===== config.mk =====
export PLATFORM = ihp-sg13g2
export DESIGN_NAME = mux_11to1
export DESIGN_NICKNAME = d
export VERILOG_FILES = /design/src/rtl/mux_pkg.sv /design/src/rtl/mux2_cell.sv /design/src/rtl/mux_11to1.sv
export SDC_FILE = /design/constraint.sdc
export NUM_CORES = 1
export LEC_CHECK = 0
export BUFFER_PORTS_ARGS = -buffer_cell sg13g2_buf_4
export CAP_MARGIN = 20
export CORE_AREA = 20 20 83 86
export DETAILED_ROUTE_END_ITERATION = 6
export DIE_AREA = 0 0 103 106
export PLACE_DENSITY = 0.54
export SETUP_SLACK_MARGIN = 0.05
export SYNTH_ARGS = -nofsm -noshare
export SYNTH_HDL_FRONTEND = slang
export SYNTH_HIERARCHICAL = 1
export SYNTH_SLANG_ARGS = --single-unit

===== constraint.sdc =====
create_clock -name clk -period 1.58 [get_ports clk]
set_clock_uncertainty 0.05 [all_clocks]
set_input_delay 0.316 -clock clk [delete_from_list [all_inputs] [get_ports clk]]
set_output_delay 0.316 -clock clk [all_outputs]
set_load 0.03 [all_outputs]

===== src/rtl/mux_pkg.sv =====
// Shared constants and vector types for the 11:1 single-bit selector.
package mux_pkg;
    localparam int NUM_IN = 11;
    localparam int SEL_W  = NUM_IN - 1;
    localparam int IDX_W  = 4;

    typedef logic [NUM_IN-1:0] data_vec_t;
    typedef logic [SEL_W-1:0]  sel_vec_t;
    typedef logic [IDX_W-1:0]  idx_t;
endpackage


===== src/rtl/mux2_cell.sv =====
// Generic 2:1 mux cell; width is a parameter so the index path can reuse it.
module mux2_cell #(
    parameter int W = 1
) (
    input  logic [W-1:0] in0,
    input  logic [W-1:0] in1,
    input  logic         sel,
    output logic [W-1:0] out
);
    assign out = sel ? in1 : in0;
endmodule


===== src/rtl/mux_11to1.sv =====
// 11:1 single-bit selector built from a cascade of ten 2:1 cells, with a
// registered data output and a registered index of the selected source.
module mux_11to1
    import mux_pkg::*;
(
    input  logic      clk,
    input  logic      rst_n,
    input  data_vec_t a,
    input  sel_vec_t  f,
    output logic      bigout,
    output idx_t      sel_idx
);
    logic [SEL_W-1:0] data_stage;
    idx_t             idx_stage [SEL_W];

    // Index path mirrors the data cascade on constants, so a higher set f
    // bit overrides every lower one exactly like the data path does.
    for (genvar gi = 0; gi < SEL_W; gi++) begin : g_cell
        if (gi == 0) begin : g_first
            mux2_cell #(.W(1)) u_data (
                .in0 (a[0]),
                .in1 (a[1]),
                .sel (f[0]),
                .out (data_stage[0])
            );
            mux2_cell #(.W(IDX_W)) u_idx (
                .in0 (IDX_W'(0)),
                .in1 (IDX_W'(1)),
                .sel (f[0]),
                .out (idx_stage[0])
            );
        end else begin : g_rest
            mux2_cell #(.W(1)) u_data (
                .in0 (data_stage[gi-1]),
                .in1 (a[gi+1]),
                .sel (f[gi]),
                .out (data_stage[gi])
            );
            mux2_cell #(.W(IDX_W)) u_idx (
                .in0 (idx_stage[gi-1]),
                .in1 (IDX_W'(gi + 1)),
                .sel (f[gi]),
                .out (idx_stage[gi])
            );
        end
    end

    always_ff @(posedge clk or negedge rst_n) begin
        if (!rst_n) begin
            bigout  <= 1'b0;
            sel_idx <= '0;
        end else begin
            bigout  <= data_stage[SEL_W-1];
            sel_idx <= idx_stage[SEL_W-1];
        end
    end
endmodule


==> reports/results.ini, run 1 <==
[detailed_routing]
postRouteAntennaNets = 0
drt-wirelength-per-cell_um = 18.8
dr_total_vias = 514
drc = 0
drt_pass1_iterations = 2
avgViaCountPerCell = 3.89
drt_wl_total_um = 2490
drtIter0Drc = 14

[run_status]
status = completed

[synth]
netlist_top_cells_area = mux2_1, dfrbpq_1, tiehi, tielo
ys_ff_latch = 5
seq_area_frac_synth = 0.210
synth_common_cells = mux2_1, dfrbpq_1, tiehi, tielo
synth_ff_type = dfrbpq_1
synth.most_common_cell = mux2_1
synth_top_area_frac = 0.778
ys_warn_count = 23
postSynthCellCount = 57
syn-cell-area_sq_um = 1170
synth_cell_type_count = 4
postSynthAreaPerCell_sq_um = 20.5
yosysTopAreaCell = mux2_1

[global_route]
grt_use_metal2 = 0.0961
grt_pass1_wl_um = 4000
use_metal3 = 0.0497
gr-max-usage-layer = Metal2
grt_max_degree = 6
grt_pass1_vias = 597
grt.metal4_usage = 0
grt_antenna_before_repair = 0
grt_usage = 0.0347
grt_overflow = 0

[clock_tree]
path_clk_slew_ps = 40
cts_buffers = 3
htree_levels = 1
clockRootBuffer = buf_2
cts_buffer_depth = 2
cts_sinks = 5
cts_tree = built
hold_buffers = 0

[place]
gp_congestion = 0.521
dp_hpwl_um = 2270
portBuffers = 27
dp.cells = 128

[layout]
nets = 156
fin_cells = 132
layout-drive-gt1-share = 0.227
multi_input_area_sq_um = 907
syn2layout_area_growth_pct = 67.2
antennaDiodeCount = 0
seqCellArea_sq_um = 245
nFillCells = 232

[floorplanning]
die_h_um = 106
fp.coreArea_sq_um = 3770
die_area_sq_um = 10900
ios = 28
initial_core_util = 0.309
rows = 16
well_tap_count = 0
die_w_um = 103

[power]
p_leak_uw = 0.125
power_frac_comb = 0.409
power_density_nw_per_um2 = 219
sequentialPowerShare = 0.431
netSwitchingFraction = 0.212
clkPwrFrac = 0.160
vdd_drop_max_v = 0.000526
switchingPower_uw = 90.8
p_int_uw = 337

[timing]
drv_fanout = 0
hold_viol = 0
max-slew-margin-rel = 0.962
fin_setup_tns_ps = 0
max_slew.worst_pin.slew_ps = 94.5
max_freq_mhz = 637
finalWorstPathRequiredPeriod_ps = 1570
slew_violations = 0
setup_viol = 0
min_period_over_period = 0.993
rsz0062_at_grt = true

[critical_path]
crit_type = in2reg
critPathMaxFanout = 3
cp_data_required_time_ps = 1560
end_kind = flip-flop
arrival_ps = 1540
crit_path_start = f[0]
cp-start-kind = primary input

[hold_path]
hp-class = in2async

[job]
cap_violations = 0

-- layout by cell type (no fill, tap or decap) --
cell	instances
dfrbpq_1	5
buf_1	2
buf_8	1
tielo	27
mux2_1	50
buf_2	3
inv_1	1
buf_16	1
buf_4	25
tiehi	17
-- flip-flops by register name, indices dropped and copies added (netlist names) --
register and count:
bigout 1, sel_idx 4
-- per-stage QoR --
stage               cell area [sq um]  hold slack, ps   util  worst slack [ps]  total power [uW]
finish                           1950             318  0.517              11.0               428
global route                     1950             316  0.517             -53.8               451
CTS                              1940             315  0.514              6.43               427
detailed placement               1880             463  0.498              -167               355
global placement                 1880             463  0.498              -147               354
floorplan                        1470             363      -             -24.2               288
-- worst max-delay path, cell delays in order --
cell	delay (ps)
buf_16	50
mux2_1	150
mux2_1	120
mux2_1	110
mux2_1	110
mux2_1	110
mux2_1	120
mux2_1	110
mux2_1	110
mux2_1	110
mux2_1	110
-- per-layer routing --
metal,wire [um],share of wire
Metal2,1370,0.55
Metal3,1100,0.44
Metal4,16,0.0064
Metal5,0,0
-- cell type report --
cell class                      instances  area share
Clock buffer                            3      0.0140
Multi-Input combinational cell         50       0.465
Tie cell                               44       0.164
Timing Repair Buffer                   29       0.229
Clock inverter                          1     0.00279
Sequential cell                         5       0.126
-- power groups by stage --
stage,registers (uW),logic [uW],clock network [uW]
after floorplan,198,90.8,0
after global placement,186,168,0
after detailed placement,186,169,0
after CTS,185,172,70.6
after global routing,185,191,75.1
final,184,175,68.4
-- worst max path at each step --
stage	endpoint	slack [ps]
global placement	bigout	-150
global route	bigout	-50
CTS	bigout	6
detailed placement	bigout	-170
floorplan	bigout	-20
finish	bigout	10
-- logic make-up (layout without fill, tap and decap cells) --
logic type   count (synthesis)  after routing  synth area share
other cells                  2             44            0.0124
buf+inv                      0             33                 0
mux                         50             50             0.778
flops                        5              5             0.210
-- repair_timing --
action                     in CTS  in global routing
resized for setup               2                  1
setup endpoints to repair       2                  3
setup buffers                   0                  0
Power figures use the tool's default switching activity.
==> run 2, diff against run 1 <==
Settings changed: BUFFER_PORTS_ARGS -buffer_cell sg13g2_buf_4 to -buffer_cell sg13g2_buf_2, CAP_MARGIN 20 to unset, TNS_END_PERCENT set to 10.
==> reports/results.ini, run 2 (same netlist as run 1, synthesis figures left out) <==
[global_route]
grt_max_degree = 6
grt_usage = 0.0321
grt_pass1_wl_um = 3680
grt_overflow = 0
grt_antenna_before_repair = 0
grt_pass1_vias = 570

[floorplanning]
well_tap_count = 0
fp.coreArea_sq_um = 3770
initial_core_util = 0.309
die_w_um = 103
rows = 16
ios = 28
die_h_um = 106
die_area_sq_um = 10900

[detailed_routing]
drc = 0
drt-wirelength-per-cell_um = 17.3
dr_total_vias = 493
drt_pass1_iterations = 2
drt_wl_total_um = 2280
drtIter0Drc = 16
postRouteAntennaNets = 0
avgViaCountPerCell = 3.73

[layout]
layout-drive-gt1-share = 0.227
layout_common_cells = mux2_1, buf_2, tielo
antennaDiodeCount = 0
top_register = sel_idx
final_common_cell = mux2_1
syn2layout_area_growth_pct = 54.7
nets = 156
fin_cells = 132
multi_input_area_sq_um = 907
seqCellArea_sq_um = 245
design_area_sq_um = 1810
largest_reg_flops = 4
nFillCells = 245
reg_top3 = sel_idx (4), bigout (1)

[timing]
drv_fanout = 0
finalWorstPathRequiredPeriod_ps = 1560
max_slew.worst_pin.slew_ps = 94.0
holdWs_ps = 311
max-slew-margin-rel = 0.963
setup_viol = 0
rsz0062_at_grt = true
max_freq_mhz = 643
slew_violations = 0
min_period_over_period = 0.984
hold_viol = 0

[clock_tree]
cts_sinks = 5
hold_buffers = 0
clockRootBuffer = buf_2
htree_levels = 1
cts_buffer_depth = 2
cts_tree = built
path_clk_slew_ps = 40
cts_buffers = 3

[hold_path]
hp-class = in2reg

[power]
power.total_uw = 409
power_density_nw_per_um2 = 226
vdd_drop_max_v = 0.000508
p_leak_uw = 0.129

[critical_path]
crit_type = in2reg
cp-start-kind = primary input
crit_path_start = f[0]
cp_data_required_time_ps = 1560
worstSetupEndpoint = bigout
arrival_ps = 1530
critPathMaxFanout = 3
end_kind = flip-flop

[place]
dpl_cell_area_sq_um = 1730
dp.cells = 128
portBuffers = 27
gp_congestion = 0.549

[job]
cap_violations = 0

[run_status]
status = completed

[run 2: changes by cell type in the layout (fill, tap and decap cells not counted)]
cell,before,now
buf_4,25,1
buf_2,3,28
buf_8,1,0
[run 2: worst min-delay path by stage]
stage | from | slack [ps] | end | cells after the start
2_1_floorplan | rst_n | 360 | bigout | 0
5_1_grt | a[10] | 310 | bigout | 2
3_5_place_dp | a[10] | 460 | bigout | 2
4_1_cts | a[10] | 310 | bigout | 2
6_report | a[10] | 310 | bigout | 2
3_3_place_gp | a[10] | 460 | bigout | 2
[run 2: timing repair]
item,CTS,global route
resized for setup,2,1
setup buffers,0,0
setup endpoints to repair,2,3
[run 2: critical path, stage by stage]
cell and delay (ps):
buf_16 50, mux2_1 150, mux2_1 120, mux2_1 120, mux2_1 120, mux2_1 110, mux2_1 110, mux2_1 110
mux2_1 110, mux2_1 110, mux2_1 110
[run 2: cell type report]
| cell class | count | area share |
|---|---|---|
| multi-input combinational | 50 | 0.503 |
| tie | 44 | 0.177 |
| timing repair buffer | 29 | 0.167 |
| sequential | 5 | 0.136 |
| clock buffer | 3 | 0.0151 |
| clock inverter | 1 | 0.00302 |
[run 2: stage by stage]
| stage | TNS [ps] | utilization | setup WS (ps) |
|---|---|---|---|
| floorplan | -24.2 | - | -24.2 |
| global placement | -278 | 0.459 | -136 |
| detailed placement | -319 | 0.459 | -159 |
| CTS | 0 | 0.477 | 24.0 |
| global route | -52.1 | 0.478 | -52.1 |
| finish | 0 | 0.478 | 24.6 |
[run 2: layer usage]
layer / up-vias / routed length [um] / global-route usage
Metal3: 2 / 971 / 0.0464
Metal4: 0 / 2 / 0
Metal5: - / 0 / 0
Metal1: 330 / - / -
Metal2: 161 / 1310 / 0.0883
[run 2: power breakdown]
part / switching, uW / internal [uW] / total [uW]
Clock: 30.4 / 39.1 / 69.5
Combinational: 57.6 / 97.9 / 156
Sequential: 1.43 / 182 / 184
==> run 3, diff against run 2 <==
Settings changed: CORE_AREA 20 20 83 86 to 18 18 81 84, DIE_AREA 0 0 103 106 to 0 0 99 102.
==> reports/results.ini, run 3 (same netlist as run 1, synthesis figures left out) <==
[run_status]
status = completed

[floorplanning]
die_area_sq_um = 10100
fp.coreArea_sq_um = 4010
well_tap_count = 0
ios = 28
die_h_um = 102
initial_core_util = 0.291
die_w_um = 99
rows = 17

[clock_tree]
clockRootBuffer = buf_2
cts_tree = built
htree_levels = 1
cts_sinks = 5
cts_buffer_depth = 2
cts_buffers = 3
path_clk_slew_ps = 40

[critical_path]
worst-path-buf-inv = 1
cp_data_required_time_ps = 1560
end_kind = flip-flop
critPathMaxFanout = 4
crit_type = in2reg
crit_path_start = f[0]
arrival_ps = 1530
crit_path_top_delay_cell = mux2_1
crit_family = multiplexers
critical_path.cell_chain = buf_16 > mux2_1 > mux2_1 > mux2_1 > mux2_1 > mux2_1 > mux2_1 > mux2_1 > mux2_1 > mux2_1 > mux2_1
path_common_cell = mux2_1
cp-start-kind = primary input
cpPeakStageDelay_ps = 150

[global_route]
grt_pass1_vias = 571
grt_pass1_wl_um = 3350
grt_overflow = 0
grt.metal4_usage = 0
grt_max_degree = 6
gr-max-usage-layer = Metal2
grt_usage = 0.0305
grt_use_metal2 = 0.0884
grt_antenna_before_repair = 0
use_metal3 = 0.0386

[hold_path]
hp-start = a[10]
hp-class = in2reg

[detailed_routing]
drt_wl_total_um = 2050
drtIter0Drc = 27
dr_total_vias = 493
drt-wirelength-per-cell_um = 15.3
drc = 0
avgViaCountPerCell = 3.68
drt_pass1_iterations = 3
postRouteAntennaNets = 0

[timing]
rsz0062_at_grt = true
finalWorstPathRequiredPeriod_ps = 1550
max_freq_mhz = 645
setup_viol = 0
slew_violations = 0
min_period_over_period = 0.981
hold_viol = 0
max-slew-margin-rel = 0.969
max_slew.worst_pin.slew_ps = 77.8
drv_fanout = 0

[layout]
nets = 158
largest_reg_flops = 4
seqCellArea_sq_um = 245
nFillCells = 259
syn2layout_area_growth_pct = 55.5
layout-drive-gt1-share = 0.224
utilization = 0.452
top_register = sel_idx
final_common_cell = mux2_1
layout_common_cells = mux2_1, buf_2, tielo
multi_input_area_sq_um = 907
antennaDiodeCount = 0
design_area_sq_um = 1810
reg_top3 = sel_idx (4), bigout (1)

[place]
gp_congestion = 0.495
portBuffers = 27
dpl_cell_area_sq_um = 1740
dp_hpwl_um = 1880

[job]
cap_violations = 0

[power]
p_leak_uw = 0.144
power_density_nw_per_um2 = 225
vdd_drop_max_v = 0.000366

## run 3: cell count changes in the layout (fill, tap and decap cells not counted)
cell	before	now
buf_2	28	29
buf_1	2	4
buf_4	1	0
## run 3: area by class of cell
cell class | instances | area share
timing repair buffer | 31 | 0.171
clock inverter | 1 | 0.00300
sequential | 5 | 0.135
clock buffer | 3 | 0.0150
multi-input combinational | 50 | 0.500
tie | 44 | 0.176
## run 3: timing repair
action / 4_1_cts / 5_1_grt
resized for setup: 3 / 0
endpoints found under the setup margin: 2 / 2
pin swaps: 0 / 0
setup buffers: 1 / 0
hold buffers: 0 / 0
gates cloned: 0 / 0
## run 3: per-layer routing
| layer | wire length (um) | up-vias |
|---|---|---|
| Metal5 | 0 | - |
| Metal4 | 11 | 0 |
| Metal3 | 729 | 4 |
| Metal2 | 1310 | 155 |
| Metal1 | - | 334 |
## run 3: path summary, 6_finish.rpt
check	slack, ps	depth (start not counted)	to
worst max-delay path	30	11	bigout
worst min-delay path	310	2	bigout
max in group asynchronous	1130	1	sel_idx[2]
min in group asynchronous	330	1	bigout
## run 3: where the power goes
part / internal (uW) / switching [uW] / total [uW]
registers: 182 / 1.59 / 184
clock network: 39.1 / 30.8 / 69.9
logic: 98.1 / 56.8 / 155
total: 319 / 89.1 / 409
## run 3: per-stage QoR
step                      instances  TNS, ps  hold slack (ps)  total power (uW)  worst slack, ps
after floorplan                  99    -24.2              363               288            -24.2
after global placement          129     -298              460               334             -163
after detailed placement        129     -334              462               336             -176
after CTS                       134        0              312               411             29.3
after global routing            134    -17.1              305               434            -17.1
final                           134        0              312               409             30.7
